[src/rtl/pkg_148_plca.sv]
// Shared clause-148 PLCA definitions: status state encoding and PLCA_STATUS values.
package pkg_148_plca;

  typedef enum logic [1:0] {
    PLCA_STATUS_DISABLED   = 2'd0,
    PLCA_STATUS_INACTIVE   = 2'd1,
    PLCA_STATUS_ACTIVE     = 2'd2,
    PLCA_STATUS_HYSTERESIS = 2'd3
  } plca_status_state_t;

  localparam logic STATUS_OK   = 1'b1;
  localparam logic STATUS_FAIL = 1'b0;

  function automatic logic status_of(plca_status_state_t s);
    return ((s == PLCA_STATUS_ACTIVE) || (s == PLCA_STATUS_HYSTERESIS)) ? STATUS_OK : STATUS_FAIL;
  endfunction

endpackage

[src/rtl/mod_148_4_6_plca_status_if.sv]
// Control/status bundle between the PLCA data path, management and the status FSM.
interface mod_148_4_6_plca_status_if;

  logic       plca_en;
  logic       plca_reset;
  logic       rx_beacon;
  logic       tx_beacon;
  logic       plca_status;
  logic [1:0] plca_status_state;
  logic       plca_status_timer_done;
  logic       plca_status_timer_not_done;

  modport slave (
    input  plca_en, plca_reset, rx_beacon, tx_beacon,
    output plca_status, plca_status_state, plca_status_timer_done, plca_status_timer_not_done
  );

  modport master (
    output plca_en, plca_reset, rx_beacon, tx_beacon,
    input  plca_status, plca_status_state, plca_status_timer_done, plca_status_timer_not_done
  );

endinterface

[src/rtl/mod_148_4_6_status_timer_sync.sv]
// Generic clause-148 timer: start/restart and stop, registered done/not_done, saturating count.
module mod_148_4_6_status_timer_sync #(
  parameter int TICKS = 326,
  parameter int W     = 16
) (
  input  logic clk,
  input  logic reset_n,
  input  logic i_start,
  input  logic i_stop,
  output logic o_done,
  output logic o_not_done
);

  localparam logic [W-1:0] LP_LAST      = W'(TICKS - 1);
  localparam logic [W-1:0] LP_FULL      = W'(TICKS);
  localparam logic         LP_IMMEDIATE = (TICKS <= 1);

  logic [W-1:0] r_cnt;
  logic         r_done;
  logic         r_not_done;

  // r_cnt holds cycles elapsed since the start edge, so the start edge itself counts as one.
  always_ff @(posedge clk) begin
    if (!reset_n || i_stop) begin
      r_cnt      <= '0;
      r_done     <= 1'b0;
      r_not_done <= 1'b0;
    end else if (i_start) begin
      r_cnt      <= LP_IMMEDIATE ? LP_FULL : W'(1);
      r_done     <= LP_IMMEDIATE;
      r_not_done <= !LP_IMMEDIATE;
    end else if (r_not_done) begin
      if (r_cnt >= LP_LAST) begin
        r_cnt      <= LP_FULL;
        r_done     <= 1'b1;
        r_not_done <= 1'b0;
      end else begin
        r_cnt <= r_cnt + W'(1);
      end
    end
  end

  assign o_done     = r_done;
  assign o_not_done = r_not_done;

endmodule

[src/rtl/mod_148_4_6_plca_status.sv]
// PLCA status FSM: tracks BEACON activity and reports PLCA_STATUS OK/FAIL with hysteresis.
//   state      | meaning
//   DISABLED   | PLCA off or held in reset, status FAIL
//   INACTIVE   | enabled, no recent BEACON, status FAIL
//   ACTIVE     | BEACONs arriving, status OK, timer watches for the next one
//   HYSTERESIS | one timer period missed, status still OK, second chance
module mod_148_4_6_plca_status
  import pkg_148_plca::*;
#(
  parameter int STATUS_TIMER_TICKS = 326,
  parameter int TIMER_W            = 16
) (
  input logic                          clk,
  input logic                          reset_n,
  mod_148_4_6_plca_status_if.slave     plca_if
);

  plca_status_state_t r_state;
  plca_status_state_t w_next_state;
  logic               r_status;
  logic               w_beacon;
  logic               w_disable;
  logic               w_start;
  logic               w_stop;
  logic               w_timer_done;
  logic               w_timer_not_done;

  assign w_beacon  = plca_if.rx_beacon | plca_if.tx_beacon;
  assign w_disable = !plca_if.plca_en | plca_if.plca_reset;

  always_comb begin
    w_next_state = r_state;
    w_start      = 1'b0;
    if (w_disable) begin
      w_next_state = PLCA_STATUS_DISABLED;
    end else begin
      case (r_state)
        PLCA_STATUS_DISABLED: w_next_state = PLCA_STATUS_INACTIVE;
        PLCA_STATUS_INACTIVE: begin
          if (w_beacon) begin
            w_next_state = PLCA_STATUS_ACTIVE;
            w_start      = 1'b1;
          end
        end
        PLCA_STATUS_ACTIVE: begin
          if (w_beacon) begin
            w_start = 1'b1;
          end else if (w_timer_done) begin
            w_next_state = PLCA_STATUS_HYSTERESIS;
            w_start      = 1'b1;
          end
        end
        PLCA_STATUS_HYSTERESIS: begin
          // A beacon coinciding with expiry still counts as activity.
          if (w_beacon) begin
            w_next_state = PLCA_STATUS_ACTIVE;
            w_start      = 1'b1;
          end else if (w_timer_done) begin
            w_next_state = PLCA_STATUS_INACTIVE;
          end
        end
        default: w_next_state = PLCA_STATUS_DISABLED;
      endcase
    end
    w_stop = (w_next_state == PLCA_STATUS_DISABLED) || (w_next_state == PLCA_STATUS_INACTIVE);
  end

  always_ff @(posedge clk) begin
    if (!reset_n) begin
      r_state  <= PLCA_STATUS_DISABLED;
      r_status <= STATUS_FAIL;
    end else begin
      r_state  <= w_next_state;
      r_status <= status_of(w_next_state);
    end
  end

  mod_148_4_6_status_timer_sync #(
    .TICKS (STATUS_TIMER_TICKS),
    .W     (TIMER_W)
  ) u_status_timer (
    .clk        (clk),
    .reset_n    (reset_n),
    .i_start    (w_start),
    .i_stop     (w_stop),
    .o_done     (w_timer_done),
    .o_not_done (w_timer_not_done)
  );

  assign plca_if.plca_status                = r_status;
  assign plca_if.plca_status_state          = r_state;
  assign plca_if.plca_status_timer_done     = w_timer_done;
  assign plca_if.plca_status_timer_not_done = w_timer_not_done;

endmodule

[src/flat_wrapper.sv]
// flat-port wrapper written by rule: the top's interface ports become plain ports
module mod_148_4_6_plca_status_flat import pkg_148_plca::*;
#(
  parameter int STATUS_TIMER_TICKS = 326,
  parameter int TIMER_W            = 16
)
  (clk, reset_n, plca_if_plca_en, plca_if_plca_reset, plca_if_rx_beacon, plca_if_tx_beacon, plca_if_plca_status, plca_if_plca_status_state, plca_if_plca_status_timer_done, plca_if_plca_status_timer_not_done);
  mod_148_4_6_plca_status_if plca_if_i ();
  input logic clk;
  input logic reset_n;
  input wire logic [$bits(plca_if_i.plca_en)-1:0] plca_if_plca_en;
  input wire logic [$bits(plca_if_i.plca_reset)-1:0] plca_if_plca_reset;
  input wire logic [$bits(plca_if_i.rx_beacon)-1:0] plca_if_rx_beacon;
  input wire logic [$bits(plca_if_i.tx_beacon)-1:0] plca_if_tx_beacon;
  output wire logic [$bits(plca_if_i.plca_status)-1:0] plca_if_plca_status;
  output wire logic [$bits(plca_if_i.plca_status_state)-1:0] plca_if_plca_status_state;
  output wire logic [$bits(plca_if_i.plca_status_timer_done)-1:0] plca_if_plca_status_timer_done;
  output wire logic [$bits(plca_if_i.plca_status_timer_not_done)-1:0] plca_if_plca_status_timer_not_done;
  assign plca_if_i.plca_en = plca_if_plca_en;
  assign plca_if_i.plca_reset = plca_if_plca_reset;
  assign plca_if_i.rx_beacon = plca_if_rx_beacon;
  assign plca_if_i.tx_beacon = plca_if_tx_beacon;
  assign plca_if_plca_status = plca_if_i.plca_status;
  assign plca_if_plca_status_state = plca_if_i.plca_status_state;
  assign plca_if_plca_status_timer_done = plca_if_i.plca_status_timer_done;
  assign plca_if_plca_status_timer_not_done = plca_if_i.plca_status_timer_not_done;
  mod_148_4_6_plca_status #(.STATUS_TIMER_TICKS(STATUS_TIMER_TICKS), .TIMER_W(TIMER_W)) u_core (.clk(clk), .reset_n(reset_n), .plca_if(plca_if_i));
endmodule
[config.mk]
export PLATFORM = ihp-sg13g2
export DESIGN_NAME = mod_148_4_6_plca_status_flat
export DESIGN_NICKNAME = d
export VERILOG_FILES = /design/src/rtl/pkg_148_plca.sv /design/src/rtl/mod_148_4_6_plca_status_if.sv /design/src/rtl/mod_148_4_6_status_timer_sync.sv /design/src/rtl/mod_148_4_6_plca_status.sv /design/src/flat_wrapper.sv
export SDC_FILE = /design/constraint.sdc
export NUM_CORES = 1
export LEC_CHECK = 0
export BUFFER_PORTS_ARGS = -buffer_cell sg13g2_buf_4
export CAP_MARGIN = 5
export CORE_AREA = 18 18 81 84
export DETAILED_ROUTE_END_ITERATION = 8
export DIE_AREA = 0 0 99 102
export REMOVE_ABC_BUFFERS = 1
export SYNTH_ARGS = -nofsm -noshare
export SYNTH_HDL_FRONTEND = slang
export SYNTH_HIERARCHICAL = 1
export SYNTH_SLANG_ARGS = --single-unit
[constraint.sdc]
create_clock -name clk -period 1.47 [get_ports clk]
set_input_delay 0.2205 -clock clk [delete_from_list [all_inputs] [get_ports clk]]
set_output_delay 0.2205 -clock clk [all_outputs]
set_load 0.02 [all_outputs]
## Yosys cells after proc, flatten, opt, wreduce, memory -nomap -nowiden

Cells that the tools add are included.
W data, S select, Z words.

- Register bits: 21
- Input port bits: 6
- Word-level logic and storage cells: 46
- Output and inout port bits: 5

- Reductions and logical operators: 11
- Bitwise logic cells: 2
- $add $sub $neg: 1
- Mux-type cells: 19
- Equality and inequality tests: 6
- Order comparisons: 1

Operator list:

| cell | number |
|---|---|
| $add A16 B1 Y16 const B | 1 |
| $ge A16 B9 Y1 const B | 1 |
| $mux W16 | 1 |
| $mux W2 | 6 |
| $mux W1 | 10 |
| $eq A2 B2 Y1 const B | 4 |
| $pmux W2 S4 | 1 |
| $eq A2 B1 Y1 const B | 2 |
| $logic_not A2 Y1 | 2 |
| $reduce_or A2 Y1 | 2 |
| $logic_or A1 B1 Y1 | 3 |
| $logic_not A1 Y1 | 2 |
| $or A1 B1 Y1 | 2 |
| $pmux W1 S2 | 1 |
| $reduce_and A2 Y1 | 1 |
| $reduce_bool A2 Y1 | 1 |

## Depth between registers and ports, before layout

Gate-level depths: netlist (run 1).

- Word-level depth: 8
- Mapped depth: 8

## Hierarchy

Netlist (run 1), hierarchy kept.

Modules (own cells, without submodules):

| module | area each (µm²) | sequential area each (µm²) | instances | cells each |
|---|---|---|---|---|
| mod_148_4_6_status_timer_sync | 1008.8 | 538.9 | 1 | 58 |
| mod_148_4_6_plca_status | 235.8 | 98.0 | 1 | 18 |

## Least setup slack after synthesis (run 1)

No wires, ideal clock.

- Path kind: reg2reg
- Start point: reg u_core.u_status_timer.r_done (netlist: u_core/u_status_timer/o_done)
- End point: reg u_core.u_status_timer.r_cnt[5]
- Clock period less this slack: 1.078 ns
- Cell stages (with the launch flop): 9
- Setup slack: 0.392 ns
- Library setup time: 0.121 ns
- Buffers on the path: 1
- Data required time: 1.349 ns
- Arrival: 0.957 ns
- Path through: dfrbpq_1 > nand2_1 > a22oi_1 > nand2b_1 > nand2b_1 > or2_1 > buf_1 > a21o_1 > nor2_1

- Word-level cells in the longest chain between the ends: 8
- Elaborated cells between the ends (all ways): 15

RTL lines:

| what | RTL line | RTL |
|---|---|---|
| from (decl) | mod_148_4_6_status_timer_sync.sv:19 | `logic r_done;` |
| from (signal assigned) | mod_148_4_6_status_timer_sync.sv:26 | `r_done <= 1'b0;` |
| from (signal assigned) | mod_148_4_6_status_timer_sync.sv:30 | `r_done <= LP_IMMEDIATE;` |
| from (signal assigned) | mod_148_4_6_status_timer_sync.sv:35 | `r_done <= 1'b1;` |
| $mux W2 (on tied branches) | mod_148_4_6_plca_status.sv:58, mod_148_4_6_plca_status.sv:48 |  |
| $mux W2 (on tied branches) | mod_148_4_6_plca_status.sv:55, mod_148_4_6_plca_status.sv:46 |  |
| $pmux W2 S4 (*) | mod_148_4_6_plca_status.sv:37 | `case (r_state)` |
| $mux W2 (*) | mod_148_4_6_plca_status.sv:34 | `if (w_disable) begin` |
| $eq A2 B1 Y1 / $logic_not A2 Y1 (equally long branches) | mod_148_4_6_plca_status.sv:65 | `w_stop = (w_next_state == PLCA_STATUS_DISABLED) \|\| (w_next_state == PLCA_STATUS_INACTIVE);` |
| $logic_or A1 B1 Y1 (*) | mod_148_4_6_plca_status.sv:65 |  |
| named net u_core.w_stop | mod_148_4_6_plca_status.sv:24 | `logic w_stop;` |
| $logic_or A1 B1 Y1 (*) | mod_148_4_6_status_timer_sync.sv:24 | `if (!reset_n \|\| i_stop) begin` |
| $reduce_or A2 Y1 (no line) (*) | n/a |  |
| to (signal assigned) | mod_148_4_6_status_timer_sync.sv:29 | `r_cnt <= LP_IMMEDIATE ? LP_FULL : W'(1);` |
| to (signal assigned) | mod_148_4_6_status_timer_sync.sv:38 | `r_cnt <= r_cnt + W'(1);` |
| to (decl) | mod_148_4_6_status_timer_sync.sv:18 | `logic [W-1:0] r_cnt;` |

Mark *: on every way through the listed nets, which the timed path passes. The rest lies on a longest branch.
A chain may end at the register's enable or synchronous reset.

## Final worst setup path (run 1)

Same ends and word-level chain as after synthesis.

==> summary.txt, run 1 <==
Status
  • Run status: finished, final reports clean

Timing
  • Final worst setup slack: 0.353 ns
  • Final setup vio count: 0
  • Minimum clock period: 1.12 ns
  • Period utilization: 76.0%
  • RSZ-0062 raised after global routing: no
  • Pins over their fanout limit: 0
  • Final Max Tran Viols: 0
  • Hold Vio Cnt, Final: 0
  • Worst slew margin: 94.0%
  • FMAX: 895 MHz
  • Worst Skew: 0.00851 ns
  • TNS Setup: 0 ns
  • Worst Tran Pin Value: 0.152 ns
  • Final hold slack: 0.218 ns

Critical path
  • Crit-path slowest cell: dfrbpq_1
  • Worst endpoint required time: 1.52 ns
  • Crit-path most repeated cell: nand2b_1
  • CP peak stage delay: 0.23 ns
  • CP Launch Type: register
  • Setup CP Type: reg -> reg
  • Crit-path cells: nand2_1, a22oi_1, nand2b_1, nand2b_1, or2_1, a21o_1, nor2_1
  • Crit end category: register
  • WP data arrival: 1.16 ns
  • CP max FO: 6

Placement
  • DP Worst Slack: 0.275 ns
  • Area post-placement: 1460 sq um
  • Gp weighted congestion: 0.509
  • Placed Cells: 96
  • IO Port Bufs: 10
  • Dpl hpwl: 1.44 mm

Logic synthesis
  • Share of the synthesized area in the top cell type: 51.2%
  • Simple logic cell fraction of the synthesized area: 22.2%
  • Top post-synthesis cells by area: dfrbpq_1 (51%), nor2_1 (5.8%), a21oi_1 (5.1%)
  • Post-synth design cell area: 1240 sq um
  • Compound-gate portion of the synthesized area: 16.3%
  • Netlist cell types: 24
  • #FFs+latches synth: 13
  • Main combinational cell family by area after synthesis: simple AND/OR/NAND/NOR gates
  • Post-synthesis sequential area ratio: 51.2%
  • Multiplexer area fraction after synthesis: 0%
  • Mapped Cells: 76
  • XOR/XNOR share of the synthesized area: 5.83%
  • Yosys top cell by area: dfrbpq_1
  • Syn_area_per_cell: 16.4 sq um
  • Yosys warns: 5

Route
  • DRT Metal2 WL: 894 um
  • DRC Markers: 0
  • WL/cell: 17.2 um
  • Post-DRT Antenna Nets: 0
  • Routed wl Metal4: 13 um
  • DR WL Metal3: 811 um
  • Via/cell ratio: 5.21
  • Final WL: 1.72 mm
  • Starting DRC count in detailed routing: 55
  • Via count: 521
  • DR pass1 iterations: 4

Die
  • Initial Util: 31.0%
  • Die W: 99 um
  • IO Pins: 11
  • Chip Height: 102 um
  • Die area: 10100 sq um
  • Placement Rows: 17
  • CORE AREA: 4010 sq um
  • Well tap count: 0

Cells and area
  • Non-filler cells, final: 100
  • Antenna Cells: 0
  • Share of cells above drive strength 1: 18.0%
  • Core Util, Final: 37.3%
  • Nets: 107
  • Area growth from synthesis to layout: 20.1%
  • Filler instances: 261
  • Final instance area: 1500 sq um

Clock network
  • Num CTS Buffers: 3
  • Worst-Skew Late Latency: 0.17 ns
  • Clock-pin slew on the worst setup and hold paths: 0.06 ns
  • Cts-stage hold buffer count: 0
  • Post-CTS sizing: 0
  • CTS sink cnt: 13
  • CTS tree: done
  • Root buf cell: buf_2
  • H-Tree Depth: 1
  • Post-CTS setup buffer count: 0
  • Maximum root-to-sink buffer count: 2

Global routing
  • Initial antenna violation count: 0
  • Grt ovf: 0
  • Gr usage total: 2.84%
  • First-pass GRT wire length: 3.16 mm
  • Vias in the first global route: 534
  • Pin count of the biggest net entering global routing: 9

Power and ir drop
  • Leak Pwr: 161 nW
  • Final Power: 0.608 mW
  • IR drop worst, VDD: 0.00121 V
  • Power density of the placed cells: 406 nW/um^2

Flow run
  • Max-Cap Viols: 0

Min path
  • Min-Delay Path Class: in -> reg
power breakdown:
part | switching (mW) | total, mW | internal [mW]
sequential | 0.00109 | 0.476 | 0.475
clock | 0.0675 | 0.111 | 0.0430
combinational | 0.00991 | 0.0213 | 0.0114
total | 0.0785 | 0.608 | 0.529
metal layers:
| metal | share of wire (%) | GRT usage [%] |
|---|---|---|
| Metal2 | 52 | 6.72 |
| Metal5 | 0 | 0 |
| Metal4 | 0.76 | 0 |
| Metal3 | 47 | 4.79 |
final timing paths:
check | startpoint | end | slack, ns | depth (start not counted)
hold / removal | reset_n | u_core/plca_if.plca_status_state[0] | 0.22 | 3
hold reg to reg | u_core/u_status_timer/r_cnt[8] | u_core/u_status_timer/r_cnt[8] | 0.30 | 2
setup / recovery | u_core/u_status_timer/o_done | u_core/u_status_timer/r_cnt[5] | 0.35 | 7
setup reg to reg | u_core/u_status_timer/o_done | u_core/u_status_timer/r_cnt[5] | 0.35 | 7
layout by cell type, fill, tap and decap left out:
cell      instances
a21o_1            2
a21oi_1           7
a21oi_2           2
a221oi_1          2
a22oi_1           1
and2_1            1
and4_1            1
and4_2            1
buf_1             1
buf_2             3
buf_4            10
dfrbpq_1         13
inv_1             6
nand2_1           5
nand2b_1          3
nand3_1           2
nand4_1           1
nor2_1           10
nor2b_2           1
nor3_1            1
nor4_2            1
o21ai_1           5
or2_1             3
tiehi            13
xnor2_1           2
xor2_1            3
sequential cells by signal (all words and copies together), names as in the netlist:
signal and count:
u_core/plca_if.plca_status 1, u_core/plca_if.plca_status_state 1, u_core/u_status_timer/o_done 1, u_core/u_status_timer/o_not_done 1, u_core/u_status_timer/r_cnt 9
cells by family after synthesis:
group / after synthesis
AOI/OAI and AO/OA: 19
xor gates and xnor gates: 5
buffers and inverters: 7
DFF: 13
other: 2
and+or+nand+nor: 30
cell usage after synthesis:
| cell type | n |
|---|---|
| a21o_1 | 2 |
| a21oi_1 | 7 |
| a21oi_2 | 2 |
| a221oi_1 | 2 |
| a22oi_1 | 1 |
| and2_1 | 1 |
| and4_1 | 1 |
| and4_2 | 1 |
| buf_1 | 2 |
| dfrbpq_1 | 13 |
| inv_1 | 5 |
| nand2_1 | 5 |
| nand2b_1 | 3 |
| nand3_1 | 2 |
| nand4_1 | 1 |
| nor2_1 | 10 |
| nor2b_2 | 1 |
| nor3_1 | 1 |
| nor4_2 | 1 |
| o21ai_1 | 5 |
| or2_1 | 3 |
| tiehi | 2 |
| xnor2_1 | 2 |
| xor2_1 | 3 |
cell type report:
type                            instances  area (sq um)  share of cell area, %
Clock buffer                            3          27.2                   1.82
Clock inverter                          1          5.44                  0.364
Inverter                                5          27.2                   1.82
Multi-Input combinational cell         54           552                   36.9
Sequential cell                        13           637                   42.6
Tie cell                               13          94.3                   6.31
Timing Repair Buffer                   11           152                   10.2
worst max-delay path, delay by kind of cell (launching register included):
family / cells / cell delay (ns)
AO/OA/AOI/OAI: 2 / 0.26
flip-flops: 1 / 0.23
AND/OR/NAND/NOR: 5 / 0.51
Note: power is estimated with default switching activity, not from simulation.
==> run 2, diff against run 1 <==
==> constraint.sdc (replaced) <==
create_clock -name clk -period 0.9 [get_ports clk]
set_input_delay 0.135 -clock clk [delete_from_list [all_inputs] [get_ports clk]]
set_output_delay 0.135 -clock clk [all_outputs]
set_load 0.02 [all_outputs]
==> run 2 against run 1 <==
Critical path type unchanged. The flow now finishes with violations (setup timing). Global-route usage increased by 0.21 points. Utilization increased by 4.2 points. First-iteration DRC count decreased by 51%. Die area unchanged. Cell area increased by 11%. Hold slack got worse by 0.086 ns. Highest routed layer unchanged. Clock-buffer cell count unchanged. Register-to-register slack got worse by 0.39 ns.
==> summary.txt, run 2 (synthesis gave the netlist of run 1 again) <==
Status
  • Run status: complete, but fails checks (was finished, final reports clean)
  • Failing checks: setup timing

Route
  • Post-DRT Antenna Nets: 0 (unchanged)
  • Via/cell ratio: 5.09 (was 5.21)
  • Via count: 601 (was 521)
  • DR pass1 iterations: 4 (unchanged)
  • Starting DRC count in detailed routing: 27 (was 55)
  • DRT Metal2 WL: 1.07 mm (was 894 um)
  • WL/cell: 16.7 um (was 17.2 um)
  • DRC Markers: 0 (unchanged)
  • Routed wl Metal4: 15 um (was 13 um)
  • Final WL: 1.98 mm (was 1.72 mm)
  • Max layer used: Metal4 (unchanged)
  • DR WL Metal3: 893 um (was 811 um)

Timing
  • Hold Vio Cnt, Final: 0 (unchanged)
  • Final worst setup slack: -0.0351 ns (was 0.353 ns)
  • Minimum clock period: 0.935 ns (was 1.12 ns)
  • RSZ-0062 raised after global routing: yes (was no)
  • Pins over their fanout limit: 0 (unchanged)
  • Worst Tran Pin Value: 0.168 ns (was 0.152 ns)
  • Final hold slack: 0.132 ns (was 0.218 ns)
  • Period utilization: 104% (was 76.0%)
  • Worst Skew: 0.00649 ns (was 0.00851 ns)
  • Final Max Tran Viols: 0 (unchanged)
  • Final setup vio count: 6 (was 0)
  • FMAX: 1070 MHz (was 895 MHz)
  • Worst slew margin: 93.3% (was 94.0%)

Die
  • Die W: 99 um (unchanged)
  • Well tap count: 0 (unchanged)
  • Chip Height: 102 um (unchanged)
  • Die area: 10100 sq um (unchanged)
  • IO Pins: 11 (unchanged)
  • CORE AREA: 4010 sq um (unchanged)
  • Placement Rows: 17 (unchanged)
  • Initial Util: 31.0% (unchanged)

Clock network
  • CTS tree: done (unchanged)
  • CTS sink cnt: 13 (unchanged)
  • Clock-pin slew on the worst setup and hold paths: 0.07 ns (was 0.06 ns)
  • Worst-Skew Late Latency: 0.17 ns (about the same)
  • H-Tree Depth: 1 (unchanged)
  • Num CTS Buffers: 3 (unchanged)
  • Cts-stage hold buffer count: 0 (unchanged)
  • Maximum root-to-sink buffer count: 2 (unchanged)
  • Root buf cell: buf_2 (unchanged)

Global routing
  • Gr usage total: 3.05% (was 2.84%)
  • Pin count of the biggest net entering global routing: 9 (unchanged)
  • Vias in the first global route: 619 (was 534)
  • First-pass GRT wire length: 3.39 mm (was 3.16 mm)
  • Grt ovf: 0 (unchanged)
  • Initial antenna violation count: 0 (unchanged)

Critical path
  • CP Launch Type: register (unchanged)
  • WP data arrival: 0.99 ns (was 1.16 ns)
  • CP max FO: 4 (was 6)
  • Worst Path Buf+Inv: 0 (unchanged)
  • Setup CP Type: reg -> reg (unchanged)
  • Delay-heaviest family, CP: simple AND/OR/NAND/NOR gates (unchanged)
  • CP peak stage delay: 0.21 ns (was 0.23 ns)
  • Worst endpoint required time: 0.96 ns (was 1.52 ns)
  • Crit-path slowest cell: dfrbpq_2 (was dfrbpq_1)
  • Crit-path most repeated cell: nand2b_1 (unchanged)
  • Crit-path cells: nand2_2, a22oi_1, nand2b_1, nand2b_1, or2_1, a21o_2, nor2_2 (was nand2_1, a22oi_1, nand2b_1, nand2b_1, or2_1, a21o_1, nor2_1)
  • Crit end category: register (unchanged)

Cells and area
  • Most frequent cells in the layout: buf_1 (17), tiehi (13), buf_4 (11) (was dfrbpq_1 (13), tiehi (13), buf_4 (10), nor2_1 (10), a21oi_1 (7))
  • Top reg by flops: u_core/u_status_timer/r_cnt (unchanged)
  • Share of cells above drive strength 1: 25.4% (was 18.0%)
  • Most common cell after layout, fill and taps aside: buf_1
  • Antenna Cells: 0 (unchanged)
  • Area growth from synthesis to layout: 33.7% (was 20.1%)
  • Max FFs per register: 9 (unchanged)
  • Nets: 125 (was 107)
  • Filler instances: 263 (was 261)

Power and ir drop
  • Clock power share: 18.6% (was 18.2%)
  • Final Power: 1.01 mW (was 0.608 mW)
  • Sw frac: 13.5% (was 12.9%)
  • Power density of the placed cells: 604 nW/um^2 (was 406 nW/um^2)
  • IR drop worst, VDD: 0.00345 V (was 0.00121 V)
  • Seq pwr share: 77.3% (was 78.3%)
  • Net Sw Power: 0.136 mW (was 0.0785 mW)
  • Internal: 0.869 mW (was 0.529 mW)
  • Combinational share of power: 4.1% (was 3.5%)
  • Leak Pwr: 151 nW (was 161 nW)

Placement
  • Dpl hpwl: 1.61 mm (was 1.44 mm)
  • Gp weighted congestion: 0.491 (was 0.509)
  • IO Port Bufs: 10 (unchanged)

Flow run
  • Max-Cap Viols: 0 (unchanged)

Min path
  • Min-Delay Path Class: in -> reg (unchanged)
==> run 2: cell types whose count changed in the layout (fill, tap and decap cells not counted), moves of 3 or more <==
| cell | delta |
|---|---|
| nor2_2 | +3 |
| dfrbpq_1 | -4 |
| buf_1 | +16 |
| nor2_1 | -3 |
| dfrbpq_2 | +4 |
==> run 2: power by group through the flow <==
stage                     combinational, mW  sequential, mW  clock (mW)
final                                0.0416           0.777       0.187
after global routing                 0.0461           0.774       0.214
after CTS                            0.0412           0.776       0.195
after detailed placement             0.0397           0.793           0
after global placement               0.0392           0.793           0
after floorplan                      0.0155           0.795           0
==> run 2: layout make-up <==
type | instances | area, sq um | share of cell area (%)
flip-flops and latches | 13 | 644 | 38.7
multi-input cells | 54 | 573 | 34.5
repair buffers | 29 | 292 | 17.6
tie cells | 13 | 94.3 | 5.67
clock buffers | 3 | 27.2 | 1.64
inverters | 5 | 27.2 | 1.64
clock inverters | 1 | 5.44 | 0.327
==> run 2: tightest hold or removal path: stages <==
cell and delay [ns]:
buf_4 0.06, nand2_1 0.05, a21oi_1 0.03
==> run 2: stage by stage <==
stage,setup TNS (ns),area [sq um],cells,utilization (%),worst slack [ns]
after CTS,-0.274,1660,120,41.3,-0.0514
after floorplan,-0.980,1310,85,-,-0.173
after global placement,-0.320,1590,112,39.5,-0.0646
after detailed placement,-0.402,1590,112,39.5,-0.0811
final,-0.150,1660,118,41.5,-0.0351
after global routing,-0.637,1660,118,41.5,-0.101
==> run 2: path summary, 6_finish.rpt <==
| kind | from | endpoint | slack [ns] | depth (start not counted) |
|---|---|---|---|---|
| worst max register to register | u_core/plca_if.plca_status_state[0] | u_core/u_status_timer/r_cnt[4] | -0.04 | 7 |
| worst min register to register | u_core/u_status_timer/r_cnt[8] | u_core/u_status_timer/r_cnt[8] | 0.30 | 2 |
| worst min-delay path | reset_n | u_core/plca_if.plca_status_state[0] | 0.13 | 3 |
| worst max-delay path | u_core/plca_if.plca_status_state[0] | u_core/u_status_timer/r_cnt[4] | -0.04 | 7 |
==> run 2: routing by layer <==
metal   vias to the layer above  track usage (%)
Metal4                        0                0
Metal3                        6             4.98
Metal2                      256             7.43
Metal5                        -                0
Metal1                      339                -
==> run 2: timing repair <==
| item | 4_1_cts | 5_1_grt |
|---|---|---|
| setup buffers | 4 | 1 |
| setup endpoints to repair | 8 | 11 |
| gates resized for setup | 3 | 8 |
| pin swaps | 7 | 4 |
| hold endpoints to repair | 0 | 0 |
==> run 3, diff against run 2 <==
--- a/config.mk
+++ b/config.mk
@@ -5,6 +5,7 @@
 export SDC_FILE = /design/constraint.sdc
 export NUM_CORES = 1
 export LEC_CHECK = 0
+export ABC_AREA = 1
 export BUFFER_PORTS_ARGS = -buffer_cell sg13g2_buf_4
 export CAP_MARGIN = 5
 export CORE_AREA = 18 18 81 84
==> run 3 against run 2 <==
The run still ends with setup timing unresolved. Critical path type unchanged. Final cell count increased by 14%. Largest power group unchanged. Global-route usage increased by 0.20 points. Power increased by 0.69%. Hold slack got worse by 0.015 ns. Highest routed layer unchanged. Die area unchanged. Sequential share of layout area decreased by 2.6 points.
==> summary.txt, run 3 <==
Status
  • Run status: complete, but fails checks (unchanged)
  • Failing checks: setup timing (unchanged)

Cells and area
  • Share of cells above drive strength 1: 37.0% (was 25.4%)
  • Filler instances: 258 (was 263)
  • Antenna Cells: 0 (unchanged)
  • Most frequent cells in the layout: buf_1 (23), tiehi (13), buf_4 (10), nand2_2 (10), dfrbpq_1 (10) (was buf_1 (17), tiehi (13), buf_4 (11))
  • Most common cell after layout, fill and taps aside: buf_1 (unchanged)
  • Area growth from synthesis to layout: 41.9% (was 33.7%)
  • Max FFs per register: 9 (unchanged)
  • Nets: 142 (was 125)
  • Top reg by flops: u_core/u_status_timer/r_cnt (unchanged)

Placement
  • Dpl hpwl: 1.75 mm (was 1.61 mm)
  • Gp weighted congestion: 0.436 (was 0.491)
  • IO Port Bufs: 10 (unchanged)
  • DP Worst Slack: -0.119 ns (was -0.0811 ns)

Route
  • Via/cell ratio: 4.70 (was 5.09)
  • Starting DRC count in detailed routing: 31 (was 27)
  • Via count: 635 (was 601)
  • DRC Markers: 0 (unchanged)
  • Post-DRT Antenna Nets: 0 (unchanged)
  • DR pass1 iterations: 4 (unchanged)
  • WL/cell: 16.8 um (was 16.7 um)
  • Final WL: 2.27 mm (was 1.98 mm)

Logic synthesis
  • Top_reg_cell synth: dfrbpq_1 (unchanged)
  • Top post-synthesis cells by area: dfrbpq_1 (51%), nand2_1 (8.7%), a21oi_1 (5.8%) (was dfrbpq_1 (51%), nor2_1 (5.8%), a21oi_1 (5.1%))
  • Post-synthesis sequential area ratio: 50.9% (was 51.2%)
  • Mapped Cells: 86 (was 76)
  • Yosys top cell by area: dfrbpq_1 (unchanged)
  • Syn_area_per_cell: 14.6 sq um (was 16.4 sq um)
  • Post-synth top cells: nand2_1 (15), dfrbpq_1 (13), inv_1 (12), a21oi_1 (8) (was dfrbpq_1 (13), nor2_1 (10), a21oi_1 (7))
  • Post-synth design cell area: 1250 sq um (was 1240 sq um)
  • Share of the synthesized area in the top cell type: 50.9% (was 51.2%)
  • #FFs+latches synth: 13 (unchanged)
  • Netlist cell types: 20 (was 24)
  • Yosys warns: 5 (unchanged)
  • Top-count cell post-synth: nand2_1 (was dfrbpq_1)

Clock network
  • Worst-Skew Late Latency: 0.17 ns (about the same)
  • Root buf cell: buf_2 (unchanged)
  • H-Tree Depth: 1 (unchanged)
  • CTS tree: done (unchanged)
  • Cts-stage hold buffer count: 0 (unchanged)
  • Clock-pin slew on the worst setup and hold paths: 0.07 ns (about the same)
  • Maximum root-to-sink buffer count: 2 (unchanged)
  • CTS sink cnt: 13 (unchanged)
  • Num CTS Buffers: 3 (unchanged)

Power and ir drop
  • Clock power share: 18.4% (was 18.6%)
  • Leak Pwr: 146 nW (was 151 nW)
  • Internal: 0.870 mW (was 0.869 mW)
  • Net Sw Power: 0.142 mW (was 0.136 mW)
  • Sw frac: 14.1% (was 13.5%)
  • IR drop worst, VDD: 0.00293 V (was 0.00345 V)
  • Seq pwr share: 76.7% (was 77.3%)
  • Power density of the placed cells: 570 nW/um^2 (was 604 nW/um^2)
  • Combinational share of power: 4.8% (was 4.1%)

Die
  • Chip Height: 102 um (unchanged)
  • Die W: 99 um (unchanged)
  • Initial Util: 31.2% (was 31.0%)
  • IO Pins: 11 (unchanged)
  • CORE AREA: 4010 sq um (unchanged)
  • Die area: 10100 sq um (unchanged)
  • Well tap count: 0 (unchanged)
  • Placement Rows: 17 (unchanged)

Timing
  • FMAX: 1020 MHz (was 1070 MHz)
  • RSZ-0062 raised after global routing: yes (unchanged)
  • Final Max Tran Viols: 0 (unchanged)
  • Final setup vio count: 9 (was 6)
  • Pins over their fanout limit: 0 (unchanged)
  • Final hold slack: 0.117 ns (was 0.132 ns)
  • Worst slew margin: 95.1% (was 93.3%)
  • Hold Vio Cnt, Final: 0 (unchanged)
  • Final worst setup slack: -0.0815 ns (was -0.0351 ns)
  • Worst Tran Pin Value: 0.123 ns (was 0.168 ns)
  • Minimum clock period: 0.981 ns (was 0.935 ns)
  • Period utilization: 109% (was 104%)
  • Worst Skew: 0.00159 ns (was 0.00649 ns)

Global routing
  • Initial antenna violation count: 0 (unchanged)
  • Gr usage total: 3.24% (was 3.05%)
  • Grt ovf: 0 (unchanged)
  • Vias in the first global route: 607 (was 619)
  • First-pass GRT wire length: 3.58 mm (was 3.39 mm)
  • Pin count of the biggest net entering global routing: 8 (was 9)

Critical path
  • CP max FO: 2 (was 4)
  • CP Launch Type: register (unchanged)
  • Crit end category: register (unchanged)
  • WP data arrival: 1.03 ns (was 0.99 ns)
  • Worst endpoint required time: 0.95 ns (was 0.96 ns)
  • Setup CP Type: reg -> reg (unchanged)

Flow run
  • Max-Cap Viols: 0 (unchanged)

Min path
  • Min-Delay Path Class: in -> reg (unchanged)
[run 3: cell count changes in the layout (fill, tap and decap cells not counted), sizes merged, moves of 4 or more]
cell / previous run / this run
nand2: 5 / 18
inv: 6 / 15
buf: 32 / 38
nand3: 2 / 6
[run 3: worst max-delay path, stage by stage (launching register included)]
cell	delay [ns]
dfrbpq_1	0.20
nand3_1	0.13
nor3_2	0.11
nand3_1	0.14
buf_1	0.11
xor2_1	0.09
a21oi_1	0.07
[run 3: logic make-up (layout without fill, tap and decap cells)]
family / after synthesis / count (layout) / share of synthesized area, %
AOI/OAI and AO/OA: 10 / 10 / 7.25
xor gates and xnor gates: 3 / 3 / 3.48
and+or+nand+nor: 43 / 43 / 30.0
DFF: 13 / 13 / 50.9
other: 2 / 13 / 1.16
buffers and inverters: 15 / 53 / 7.25
[run 3: worst paths after layout]
kind | from | end | slack, ns | cells past startpoint
worst max-delay path | u_core/u_status_timer/r_cnt[1] | u_core/u_status_timer/r_cnt[6] | -0.08 | 6
worst max register to register | u_core/u_status_timer/r_cnt[1] | u_core/u_status_timer/r_cnt[6] | -0.08 | 6
worst min-delay path | plca_if_plca_en | u_core/plca_if.plca_status_state[0] | 0.12 | 3
worst min register to register | u_core/u_status_timer/r_cnt[8] | u_core/u_status_timer/r_cnt[8] | 0.34 | 2
[run 3: layout make-up]
type                            count  area [sq um]  share of cell area, %
Inverter                           14          90.7                   5.11
Clock inverter                      1          5.44                  0.306
Multi-Input combinational cell     56           586                   33.0
Timing Repair Buffer               35           330                   18.6
Tie cell                           13          94.3                   5.31
Sequential cell                    13           642                   36.2
Clock buffer                        3          27.2                   1.53
[run 3: stage by stage]
stage	util (%)	TNS (ns)	total power [mW]	instances	area (sq um)
2_1_floorplan	-	-0.928	0.814	96	1320
3_5_place_dp	40.0	-0.683	0.838	124	1600
6_report	44.3	-0.419	1.01	135	1780
3_3_place_gp	40.0	-0.191	0.836	124	1600
5_1_grt	44.3	-1.36	1.05	135	1780
4_1_cts	41.9	-0.254	1.02	128	1680
[run 3: repair_timing]
| item | CTS | global route |
|---|---|---|
| resized for setup | 13 | 12 |
| setup endpoints to repair | 11 | 11 |
| endpoints found under the hold margin | 0 | 0 |
| pin swaps | 4 | 6 |
| setup buffers | 0 | 8 |
[run 3: metal layers]
layer	share of wire [%]	vias to the layer above	wire length (um)	track usage, %
Metal4	1.5	0	33	0
Metal2	66	265	1510	10.1
Metal3	32	10	732	3.60
Metal1	-	360	-	-
Metal5	0	-	0	0
[run 3: power by group through the flow]
stage | Sequential, mW | Clock [mW] | Combinational [mW]
detailed placement | 0.793 | 0 | 0.0447
finish | 0.777 | 0.187 | 0.0490
global route | 0.772 | 0.224 | 0.0534
global placement | 0.793 | 0 | 0.0429
floorplan | 0.795 | 0 | 0.0189
CTS | 0.776 | 0.194 | 0.0461
